===== src/rtl/ex_div_ctrl.sv =====
// ex_div_ctrl: radix-2 restoring divide sequencer beside the EX stage. It produces one quotient bit
// per clock and holds stall_req while busy. Signed DIV support is enabled by defining EX_DIV_SIGNED_EN.
module ex_div_ctrl #(
   parameter int DATA_W = 32,
   parameter int CNT_W  = 6
) (
   input  logic              clk,
   input  logic              rst,
   input  logic              start,
   input  logic              signed_op,
   input  logic [DATA_W-1:0] dividend,
   input  logic [DATA_W-1:0] divisor,
   input  logic              cancel,
   output logic              stall_req,
   output logic              result_valid,
   output logic [DATA_W-1:0] quotient,
   output logic [DATA_W-1:0] remainder
);
   typedef enum logic [1:0] {S_IDLE, S_BUSY, S_DZERO, S_DONE} state_t;

   localparam logic [CNT_W-1:0] LAST_CNT = CNT_W'(DATA_W - 1);

   state_t            r_state;
   state_t            w_state_next;
   logic [CNT_W-1:0]  r_cnt;
   logic [DATA_W-1:0] r_rem;
   logic [DATA_W-1:0] r_dvd;
   logic [DATA_W-1:0] r_dvs;
   logic [DATA_W-1:0] r_raw_dvd;
   logic [DATA_W-1:0] r_quo;
   logic [DATA_W-1:0] r_rmd;
   logic              r_valid;

   logic              w_accept;
   logic              w_last;
   logic              w_q_bit;
   logic [DATA_W:0]   w_rem_sh;
   logic [DATA_W:0]   w_trial;
   logic [DATA_W:0]   w_rem_mux;
   logic [DATA_W-1:0] w_rem_next;
   logic [DATA_W-1:0] w_dvd_next;
   logic [DATA_W-1:0] w_abs_dvd;
   logic [DATA_W-1:0] w_abs_dvs;
   logic [DATA_W-1:0] w_quo_fix;
   logic [DATA_W-1:0] w_rem_fix;

   assign w_accept = start & ~cancel;
   assign w_last   = (r_cnt == LAST_CNT);

   // Shifted remainder is one bit wider so its MSB survives the trial compare.
   // The kept remainder is always below the divisor, so its top bit is zero.
   assign w_rem_sh   = {r_rem, r_dvd[DATA_W-1]};
   assign w_trial    = w_rem_sh - {1'b0, r_dvs};
   assign w_q_bit    = (w_rem_sh >= {1'b0, r_dvs});
   assign w_rem_mux  = w_q_bit ? w_trial : w_rem_sh;
   assign w_rem_next = w_rem_mux[DATA_W-1:0];
   assign w_dvd_next = {r_dvd[DATA_W-2:0], w_q_bit};

`ifdef EX_DIV_SIGNED_EN
   logic w_neg_dvd;
   logic w_neg_dvs;
   logic r_neg_q;
   logic r_neg_r;
   logic w_unused_msb;

   assign w_neg_dvd    = signed_op & dividend[DATA_W-1];
   assign w_neg_dvs    = signed_op & divisor[DATA_W-1];
   assign w_abs_dvd    = w_neg_dvd ? (~dividend + 1'b1) : dividend;
   assign w_abs_dvs    = w_neg_dvs ? (~divisor + 1'b1) : divisor;
   assign w_quo_fix    = r_neg_q ? (~w_dvd_next + 1'b1) : w_dvd_next;
   assign w_rem_fix    = r_neg_r ? (~w_rem_next + 1'b1) : w_rem_next;
   assign w_unused_msb = w_rem_mux[DATA_W];

   always_ff @(posedge clk) begin
      if (rst) begin
         r_neg_q <= 1'b0;
         r_neg_r <= 1'b0;
      end else if (r_state == S_IDLE && w_accept) begin
         r_neg_q <= w_neg_dvd ^ w_neg_dvs;
         r_neg_r <= w_neg_dvd;
      end
   end
`else
   logic [1:0] w_unused_sig;

   assign w_abs_dvd    = dividend;
   assign w_abs_dvs    = divisor;
   assign w_quo_fix    = w_dvd_next;
   assign w_rem_fix    = w_rem_next;
   assign w_unused_sig = {signed_op, w_rem_mux[DATA_W]};
`endif

   always_ff @(posedge clk) begin
      if (rst) begin
         r_state <= S_IDLE;
      end else begin
         r_state <= w_state_next;
      end
   end

   always_comb begin
      w_state_next = r_state;
      stall_req    = 1'b0;
      case (r_state)
         S_IDLE: begin
            if (w_accept) begin
               stall_req    = 1'b1;
               w_state_next = (divisor == '0) ? S_DZERO : S_BUSY;
            end
         end
         S_BUSY: begin
            stall_req = 1'b1;
            if (cancel) begin
               w_state_next = S_IDLE;
            end else if (w_last) begin
               w_state_next = S_DONE;
            end
         end
         S_DZERO: begin
            stall_req    = 1'b1;
            w_state_next = cancel ? S_IDLE : S_DONE;
         end
         default: begin
            w_state_next = S_IDLE;
         end
      endcase
   end

   // Result registers load on the edge entering DONE, so the valid pulse and data coincide.
   always_ff @(posedge clk) begin
      if (rst) begin
         r_cnt     <= '0;
         r_rem     <= '0;
         r_dvd     <= '0;
         r_dvs     <= '0;
         r_raw_dvd <= '0;
         r_quo     <= '0;
         r_rmd     <= '0;
         r_valid   <= 1'b0;
      end else begin
         r_valid <= 1'b0;
         case (r_state)
            S_IDLE: begin
               if (w_accept) begin
                  r_rem     <= '0;
                  r_dvd     <= w_abs_dvd;
                  r_dvs     <= w_abs_dvs;
                  r_raw_dvd <= dividend;
                  r_cnt     <= '0;
               end
            end
            S_BUSY: begin
               if (!cancel) begin
                  r_rem <= w_rem_next;
                  r_dvd <= w_dvd_next;
                  r_cnt <= r_cnt + 1'b1;
                  if (w_last) begin
                     r_quo   <= w_quo_fix;
                     r_rmd   <= w_rem_fix;
                     r_valid <= 1'b1;
                  end
               end
            end
            S_DZERO: begin
               if (!cancel) begin
                  r_quo   <= '1;
                  r_rmd   <= r_raw_dvd;
                  r_valid <= 1'b1;
               end
            end
            default: begin
            end
         endcase
      end
   end

   assign result_valid = r_valid;
   assign quotient     = r_quo;
   assign remainder    = r_rmd;

endmodule


===== config.mk =====
export PLATFORM = ihp-sg13g2
export DESIGN_NAME = ex_div_ctrl
export DESIGN_NICKNAME = d
export VERILOG_FILES = /design/src/rtl/ex_div_ctrl.sv
export SDC_FILE = /design/constraint.sdc
export NUM_CORES = 1
export LEC_CHECK = 0
export ABC_CLOCK_PERIOD_IN_PS = 2100
export BUFFER_PORTS_ARGS = -buffer_cell sg13g2_buf_4
export CAP_MARGIN = 30
export CORE_AREA = 35 35 245 227
export CTS_BUF_LIST = sg13g2_buf_8
export CTS_CLUSTER_DIAMETER = 40
export DETAILED_ROUTE_END_ITERATION = 12
export DIE_AREA = 0 0 280 262
export PLACE_DENSITY = 0.83
export SLEW_MARGIN = 30
export SYNTH_ARGS = -nofsm -noshare
export SYNTH_HDL_FRONTEND = slang
export SYNTH_SLANG_ARGS = --single-unit

===== constraint.sdc =====
create_clock -name clk -period 2.1 [get_ports clk]
set_input_delay 0.315 -clock clk [delete_from_list [all_inputs] [get_ports clk]]
set_output_delay 0.315 -clock clk [all_outputs]
set_load 0.02 [all_outputs]

==> out/metrics.cfg, run 1 <==
[critical_path]
cp_max_fo=6
r2r_start=r_dvs[11]
worstPathRequired_ns=2.26
path_class=reg -> reg
critPathLaunch=r_dvs[11]
critical_path.endpoint_type=flip-flop
crit_arrival_ns=2.25
start_kind=flip-flop

[finish]
post-route-util=0.6886
nets=1994
multi_input_area_sq_um=10450
final_common_cell=buf_1
fill_cells=1894
regArea_sq_um=9859
final_cell_mix=buf_1 (205), tiehi (201), dfrbpq_1 (194)
synthToLayoutAreaGrowth_pct=27.00
num_antenna_cells=0
drive_above_1_share=0.1453

[clocking]
cts-root-buf=buf_8
clkLatencyLatePin_ns=0.29
hold_buffers=0
cts_buffers=48
cts_tree=built
clkSinkCount=201
htreeDepth=3
clk_pin_slew_worst_paths_ns=0.03
max-clock-path-buffers=3

[floorplan]
coreArea_sq_um=39640
die_area_sq_um=73360
die_w_um=280
io_pins=135
start_util=0.5422
die_h_um=262
tap_cells=0
rows=50

[pwr]
p_leak_uw=0.9405
max-vdd-ir-drop_mv=20.87
p_per_area_nw_per_um2=358.4

[sta]
whs_ns=0.1983
fin_crit_ns=2.094
tightest_slew_ns=0.3944
fin_crit_sh=0.9974
fin_tns_setup_ns=0
rsz0062_at_grt=yes
slew_viol_final=0
setup_viol=0
fmax_ghz=0.4775
fin_worst_skew_ns=0.009873
maxSlewHeadroom=0.8427
drv_fanout=0
hold_viol=0

[synth]
syn_area_sq_um=21490
ys_warn_count=1
synth_top_area_frac=0.4581
yosysTopAreaCell=dfrbpq_1
seq_area_frac_synth=0.4581
ys_ff_latch=201
netlist_top_cells_area=dfrbpq_1 (46%), nand2_1 (6.3%), nor3_1 (5.4%)
syn_inst=1448
syn_avg_cell_area_sq_um=14.84
ys_types=39

[detailed_routing]
viasPerCell=6.041
ant_nets=0
drt-initial-drc-count=721
drc_errors=0
routed_wirelength_mm=51.92
firstDrtPassIters=5
num_vias=11810
wire_per_inst_um=26.56

[hold_path]
worstHoldStart=divisor[25]
min_path_type=in -> reg

[job]
drv_cap=0

[grt]
antenna_found_initial=0
grt_use_total=0.09086
grt_pass1_vias=11630
grt_overflow=0
grt_pass1_wl_mm=79.39
grt_start_max_net_pins=9

[placement]
port-buffer-count=133
place_hpwl_mm=41.32
place_congestion=0.5316

[status]
status=complete, no violations

-- cell families after synthesis --
logic type,after synthesis,share of synthesized area
AO/OA/AOI/OAI,301,0.1514
flip-flops,201,0.4581
multiplexers,5,0.004221
buffers and inverters,175,0.06163
AND/OR/NAND/NOR,725,0.2972
XOR/XNOR,40,0.02701
other,1,0.0003377
-- critical path, cell delays in order (launching register included) --
cell	delay (ns)
dfrbpq_2	0.20
xor2_1	0.11
or4_1	0.24
nor4_2	0.20
or4_2	0.18
o21ai_1	0.10
a21o_2	0.20
o21ai_1	0.17
a21oi_2	0.12
nor4_1	0.21
nor3_2	0.09
buf_2	0.10
a21oi_2	0.05
-- layout make-up --
type	count	share of cell area
Clock buffer	57	0.04925
Multi-Input combinational cell	1071	0.3829
Timing Repair Buffer	367	0.1394
Sequential cell	201	0.3612
Clock inverter	23	0.006580
Tie cell	201	0.05344
Inverter	35	0.007178
-- where the power goes --
part           switching, uW  internal (uW)  total, uW
logic                    634            469       1100
registers               59.9           5320       5380
clock network           1250           2050       3300
-- repair_timing --
item | CTS | global route
resized for setup | 4 | 49
setup endpoints to repair | 20 | 61
setup buffers | 5 | 27
pin swaps | 4 | 52
-- per-layer routing --
layer / up-vias / wire [um] / global-route usage
Metal5: - / 32 / 0
Metal4: 6 / 2399 / 0.002485
Metal3: 410 / 21310 / 0.1348
Metal2: 5398 / 28190 / 0.2359
Metal1: 5997 / - / -
-- synth_stat cells --
cell type    n
dfrbpq_1   201
nand2_1    187
nor3_1     128
buf_1      119
a21oi_1    116
nor2_1     115
o21ai_1     65
a221oi_1    62
and2_1      56
nand3_1     55
a21o_1      43
nand2b_1    36
inv_1       35
nor2b_1     34
xnor2_1     28
and3_1      24
nand4_1     19
nor4_1      18
a22oi_1     14
buf_2       13
xor2_1      12
nand3b_1    11
or3_1       10
or2_1        9
and4_1       6
or4_1        6
mux2_1       5
buf_4        4
buf_8        4
nor2b_2      2
nor4_2       2
or2_2        2
a21oi_2      1
nand2_2      1
nand2b_2     1
nor3_2       1
or3_2        1
or4_2        1
tiehi        1
-- path summary, 6_finish.rpt --
path	to	slack, ns	cells after the start
max	remainder[25]	0.006	12
min	r_dvs[25]	0.20	3
min reg2reg	r_raw_dvd[3]	0.30	2
max reg2reg	remainder[25]	0.006	12
-- state kept, by name (all words and copies together), names as in the netlist --
signal / count
result_valid: 1
r_rem: 32
r_state: 2
r_cnt: 6
remainder: 32
r_raw_dvd: 32
r_dvs: 32
quotient: 32
r_dvd: 32
-- metrics by stage --
stage / worst slack [ns] / cell area (sq um) / std cells / total power, uW
final: 0.005554 / 27300 / 1955 / 9783
after global routing: -0.08547 / 27300 / 1955 / 10070
after CTS: -0.007957 / 26870 / 1930 / 9679
after detailed placement: -0.04252 / 25300 / 1845 / 6394
after global placement: 0.05517 / 25300 / 1845 / 6361
after floorplan: 0.2257 / 22940 / 1648 / 6050
(Power assumes the default switching activity.)
==> inputs of run 2 (changes only) <==
--- a/config.mk
+++ b/config.mk
@@ -14,6 +14,7 @@
 export DETAILED_ROUTE_END_ITERATION = 12
 export DIE_AREA = 0 0 280 262
 export PLACE_DENSITY = 0.83
+export RECOVER_POWER = 25
 export SLEW_MARGIN = 30
 export SYNTH_ARGS = -nofsm -noshare
 export SYNTH_HDL_FRONTEND = slang
==> out/metrics.cfg, run 2 (synthesis gave the netlist of run 1 again) <==
[status]
status=complete, no violations

[sta]
fin_worst_skew_ns=0.009912  ; +0.00003827 ns
hold_viol=0  ; unchanged
fin_crit_ns=2.082  ; -0.01233 ns
setup_viol=0  ; unchanged
maxSlewHeadroom=0.8427  ; about the same
tightest_slew_ns=0.3943  ; -0.00007653 ns
drv_fanout=0  ; unchanged
fin_crit_sh=0.9915  ; -0.005873
fmax_ghz=0.4803  ; +0.59%
rsz0062_at_grt=yes
slew_viol_final=0  ; unchanged
whs_ns=0.1989  ; +0.0005370 ns

[critical_path]
crit_arrival_ns=2.24  ; about the same
slowest_stage=or4_1
critical_path.endpoint_type=flip-flop
start_kind=flip-flop
slowest_delay_ns=0.24  ; about the same
path_delay_family=simple AND/OR/NAND/NOR gates
cp_max_fo=6  ; unchanged
path_class=reg -> reg
worstPathRequired_ns=2.26  ; about the same
crit_chain=xor2_1, or4_1, nor4_2, or4_2, o21ai_1, a21o_2, o21ai_1, a21oi_2, nor4_1, nor3_2, buf_2, a21oi_2
critPathBufInv=1  ; unchanged

[detailed_routing]
drc_errors=0  ; unchanged
viasPerCell=6.046  ; about the same
routed_wirelength_mm=52.00  ; +0.15%
wire_per_inst_um=26.60  ; +0.15%
firstDrtPassIters=5  ; unchanged
drt-initial-drc-count=747  ; +3.6%
num_vias=11820  ; +0.068%
ant_nets=0  ; unchanged

[pwr]
max-vdd-ir-drop_mv=20.88  ; about the same
p_per_area_nw_per_um2=364.1  ; +1.6%
p_leak_uw=0.9494  ; +0.95%

[finish]
drive_above_1_share=0.1141  ; -0.03120
synthToLayoutAreaGrowth_pct=24.94
finish.instance_area_sq_um=26850  ; -1.6%
nets=1994  ; unchanged
final_cell_mix=buf_1 (266), tiehi (201), dfrbpq_1 (194)
fill_cells=1942  ; +2.5%
final_common_cell=buf_1
num_antenna_cells=0  ; unchanged
post-route-util=0.6774  ; -0.01117

[grt]
grt_start_max_net_pins=9  ; unchanged
grt_pass1_vias=11630  ; unchanged
antenna_found_initial=0  ; unchanged
grt_overflow=0  ; unchanged
grt_pass1_wl_mm=79.39  ; unchanged
grt_use_total=0.09086  ; unchanged

[clocking]
clkLatencyLatePin_ns=0.28  ; about the same
max-clock-path-buffers=3  ; unchanged
hold_buffers=0  ; unchanged
clkSinkCount=201  ; unchanged
cts_buffers=48  ; unchanged
htreeDepth=3  ; unchanged
cts-root-buf=buf_8
cts_tree=built
clk_pin_slew_worst_paths_ns=0.03  ; about the same

[job]
drv_cap=0  ; unchanged

[placement]
place_hpwl_mm=41.32  ; unchanged
place_congestion=0.5316  ; unchanged
placed_area_sq_um=25300  ; unchanged
port-buffer-count=133  ; unchanged

[floorplan]
die_w_um=280  ; unchanged
rows=50  ; unchanged
io_pins=135  ; unchanged
tap_cells=0  ; unchanged
die_area_sq_um=73360  ; unchanged
coreArea_sq_um=39640  ; unchanged
start_util=0.5422  ; unchanged
die_h_um=262  ; unchanged

[hold_path]
min_path_type=in -> reg

==> run 2: path summary, 6_finish.rpt <==
check               startpoint             to  slack, ns  depth (start not counted)
hold reg to reg   r_raw_dvd[3]   r_raw_dvd[3]       0.30                          2
setup / recovery     r_dvs[11]  remainder[25]       0.02                         12
setup reg to reg     r_dvs[11]  remainder[25]       0.02                         12
hold / removal     divisor[25]      r_dvs[25]       0.20                          3
==> run 2: layout make-up <==
type	count	area [sq um]	share of cell area
inverters	35	196.0	0.007297
repair buffers	367	3364	0.1253
flip-flops and latches	201	9859	0.3671
tie cells	201	1459	0.05432
multi-input cells	1071	10450	0.3892
clock buffers	57	1344	0.05006
clock inverters	23	179.6	0.006689
==> run 2: power breakdown <==
group          total (uW)  switching (uW)  internal (uW)
Combinational        1100             633            469
Sequential           5380            59.7           5320
Clock                3300            1240           2050
==> run 2: through the flow <==
step / worst slack, ns / power (uW) / std cells / TNS [ns]
6_report: 0.01789 / 9777 / 1955 / 0
5_1_grt: -0.08547 / 10070 / 1955 / -1.448
4_1_cts: -0.007957 / 9679 / 1930 / -0.007957
3_5_place_dp: -0.04252 / 6394 / 1845 / -0.1021
3_3_place_gp: 0.05517 / 6361 / 1845 / 0
2_1_floorplan: 0.2257 / 6050 / 1648 / 0
==> run 2: timing repair <==
item	4_1_cts	5_1_grt
setup endpoints to repair	20	61
setup buffers	5	27
pin swaps	4	52
resized for setup	4	49
==> run 2: metal layers <==
metal	global-route usage	routed length (um)	vias to the layer above
Metal1	-	-	5987
Metal2	0.2359	28000	5378
Metal3	0.1348	21270	447
Metal4	0.002485	2692	7
Metal5	0	34	-
==> run 2: worst register-to-register path, stage by stage (launching register included) <==
cell and delay [ns]:
dfrbpq_2 0.20, xor2_1 0.11, or4_1 0.24, nor4_2 0.20, or4_2 0.18, o21ai_1 0.10
a21o_2 0.20, o21ai_1 0.17, a21oi_2 0.12, nor4_1 0.21, nor3_2 0.09, buf_2 0.10
a21oi_2 0.05
==> inputs of run 3 (changes only) <==
--- a/config.mk
+++ b/config.mk
@@ -6,14 +6,14 @@
 export NUM_CORES = 1
 export LEC_CHECK = 0
 export ABC_CLOCK_PERIOD_IN_PS = 2100
-export BUFFER_PORTS_ARGS = -buffer_cell sg13g2_buf_4
 export CAP_MARGIN = 30
 export CORE_AREA = 35 35 245 227
 export CTS_BUF_LIST = sg13g2_buf_8
 export CTS_CLUSTER_DIAMETER = 40
 export DETAILED_ROUTE_END_ITERATION = 12
 export DIE_AREA = 0 0 280 262
-export PLACE_DENSITY = 0.83
+export DONT_BUFFER_PORTS = 1
+export PLACE_DENSITY = 0.79
 export RECOVER_POWER = 25
 export SLEW_MARGIN = 30
 export SYNTH_ARGS = -nofsm -noshare
==> out/metrics.cfg, run 3 (synthesis gave the netlist of run 1 again) <==
[detailed_routing]
wire_per_inst_um=27.89  ; +4.9%
ant_nets=0  ; unchanged
num_vias=11220  ; -5.1%
drc_errors=0  ; unchanged
firstDrtPassIters=5  ; unchanged
drt-initial-drc-count=774  ; +3.6%
routed_wirelength_mm=50.60  ; -2.7%
viasPerCell=6.186  ; +2.3%

[sta]
setup_viol=0  ; unchanged
fin_crit_ns=2.076  ; -0.006090 ns
maxSlewHeadroom=0.8246  ; -0.01816
drv_fanout=0  ; unchanged
fin_worst_skew_ns=0.01389  ; +0.003978 ns
rsz0062_at_grt=yes
tightest_slew_ns=0.4398  ; +0.04553 ns
fmax_ghz=0.4817  ; +0.29%
hold_viol=0  ; unchanged
fin_crit_sh=0.9886  ; -0.002900
whs_ns=0.1054  ; -0.09347 ns
fin_tns_setup_ns=0  ; unchanged
slew_viol_final=0  ; unchanged

[floorplan]
die_h_um=262  ; unchanged
rows=50  ; unchanged
tap_cells=0  ; unchanged
io_pins=135  ; unchanged
die_area_sq_um=73360  ; unchanged
coreArea_sq_um=39640  ; unchanged
start_util=0.5422  ; unchanged
die_w_um=280  ; unchanged

[critical_path]
slowest_stage=a221oi_1
worstPathRequired_ns=2.26  ; about the same
r2r_cells=14  ; +2
slowest_delay_ns=0.24  ; about the same
critical_path_depth=14  ; +2
rr_endpoint=r_rem[20]
path_class=reg -> reg
cp_max_fo=4  ; -2
r2r_start=r_dvs[1]
crit_arrival_ns=2.23  ; about the same
critical_path.endpoint_type=flip-flop
path_delay_family=compound AO/OA/AOI/OAI gates
critPathLaunch=r_dvs[1]
critPathBufInv=3  ; +2
start_kind=flip-flop
reg2reg_setup_slack_ns=0.02  ; about the same
cp-endpoint=r_rem[20]
crit_chain=nand2b_1, buf_1, a21oi_1, o21ai_1, nand2_2, buf_2, a221oi_1, buf_2, o21ai_1, a221oi_1, or4_1, a21o_1, nand4_1, nand3_1

[clocking]
cts_buffers=49  ; +2.1%
clkSinkCount=201  ; unchanged
cts-root-buf=buf_8
cts_tree=built
hold_buffers=0  ; unchanged
clkLatencyLatePin_ns=0.29  ; about the same
clk_pin_slew_worst_paths_ns=0.03  ; about the same
htreeDepth=3  ; unchanged
max-clock-path-buffers=3  ; unchanged

[grt]
grt_use_total=0.08743  ; -0.003433
grt_pass1_vias=10780  ; -7.3%
antenna_found_initial=0  ; unchanged
grt_pass1_wl_mm=75.51  ; -4.9%
grt_start_max_net_pins=192  ; +183
grt_overflow=0  ; unchanged

[finish]
synthToLayoutAreaGrowth_pct=18.33
num_antenna_cells=0  ; unchanged
drive_above_1_share=0.08379  ; -0.03027
final_common_cell=tiehi
finish.instance_area_sq_um=25430  ; -5.3%
nets=1856  ; -6.9%
post-route-util=0.6415  ; -0.03588
final_cell_mix=tiehi (201), buf_1 (195), dfrbpq_1 (192)

[pwr]
internal_power_uw=7883  ; +0.52%
p_leak_uw=1.014  ; +6.8%
p_per_area_nw_per_um2=384.5  ; +5.6%
seqPwrFrac=0.550  ; about the same
power.switching_uw=1896  ; -2.0%
max-vdd-ir-drop_mv=5.118  ; -75%
pwr-share-clk=0.349  ; +0.012
power.total_uw=9780  ; about the same
switching_share=0.1938  ; -0.003934
power_frac_comb=0.101  ; -0.012

[placement]
place_hpwl_mm=39.29  ; -4.9%
placed_area_sq_um=23320  ; -7.8%
place_congestion=0.5354  ; +0.71%
port-buffer-count=0  ; -100%

[hold_path]
min_path_type=in -> reg
worstHoldStart=rst

[status]
status=complete, no violations

[job]
drv_cap=0  ; unchanged

[run 3: worst min path at each step]
stage / depth (start not counted) / slack, ns / endpoint
2_1_floorplan: 2 / 0.28 / r_raw_dvd[10]
3_3_place_gp: 2 / 0.29 / r_raw_dvd[4]
3_5_place_dp: 2 / 0.29 / r_raw_dvd[10]
4_1_cts: 2 / 0.12 / r_raw_dvd[19]
5_1_grt: 2 / 0.1 / r_raw_dvd[19]
6_report: 1 / 0.11 / r_dvs[28]
[run 3: layout make-up]
| cell class | count | area [sq um] |
|---|---|---|
| fillers | 2036 | 14210 |
| multi-input cells | 1071 | 10440 |
| flip-flops and latches | 201 | 9863 |
| repair buffers | 228 | 1900 |
| tie cells | 201 | 1459 |
| clock buffers | 60 | 1415 |
| inverters | 35 | 203.2 |
| clock inverters | 18 | 148.8 |
[run 3: routing by layer]
layer / vias to the layer above / track usage / wire [um]
Metal3: 378 / 0.1342 / 21270
Metal1: 5724 / - / -
Metal5: - / 0 / 20
Metal4: 2 / 0.002022 / 2334
Metal2: 5118 / 0.2219 / 26980
[run 3: power by group through the flow]
| stage | combinational, uW | clock [uW] | sequential (uW) |
|---|---|---|---|
| floorplan | 653 | 0 | 5400 |
| global route | 1080 | 3600 | 5380 |
| global placement | 830 | 0 | 5420 |
| CTS | 870 | 3410 | 5370 |
| detailed placement | 855 | 0 | 5420 |
| finish | 988 | 3420 | 5380 |
[run 3: what timing repair did]
action | in CTS | in global routing
gates resized for setup | 4 | 50
setup endpoints to repair | 21 | 64
setup buffers | 4 | 34
pin swaps | 12 | 43
[run 3: stage by stage]
stage | setup slack [ns] | cells
4_1_cts | 0.01045 | 1782
6_report | 0.02398 | 1814
2_1_floorplan | 0.2257 | 1648
3_5_place_dp | -0.04682 | 1700
5_1_grt | -0.1142 | 1814
3_3_place_gp | 0.01568 | 1700
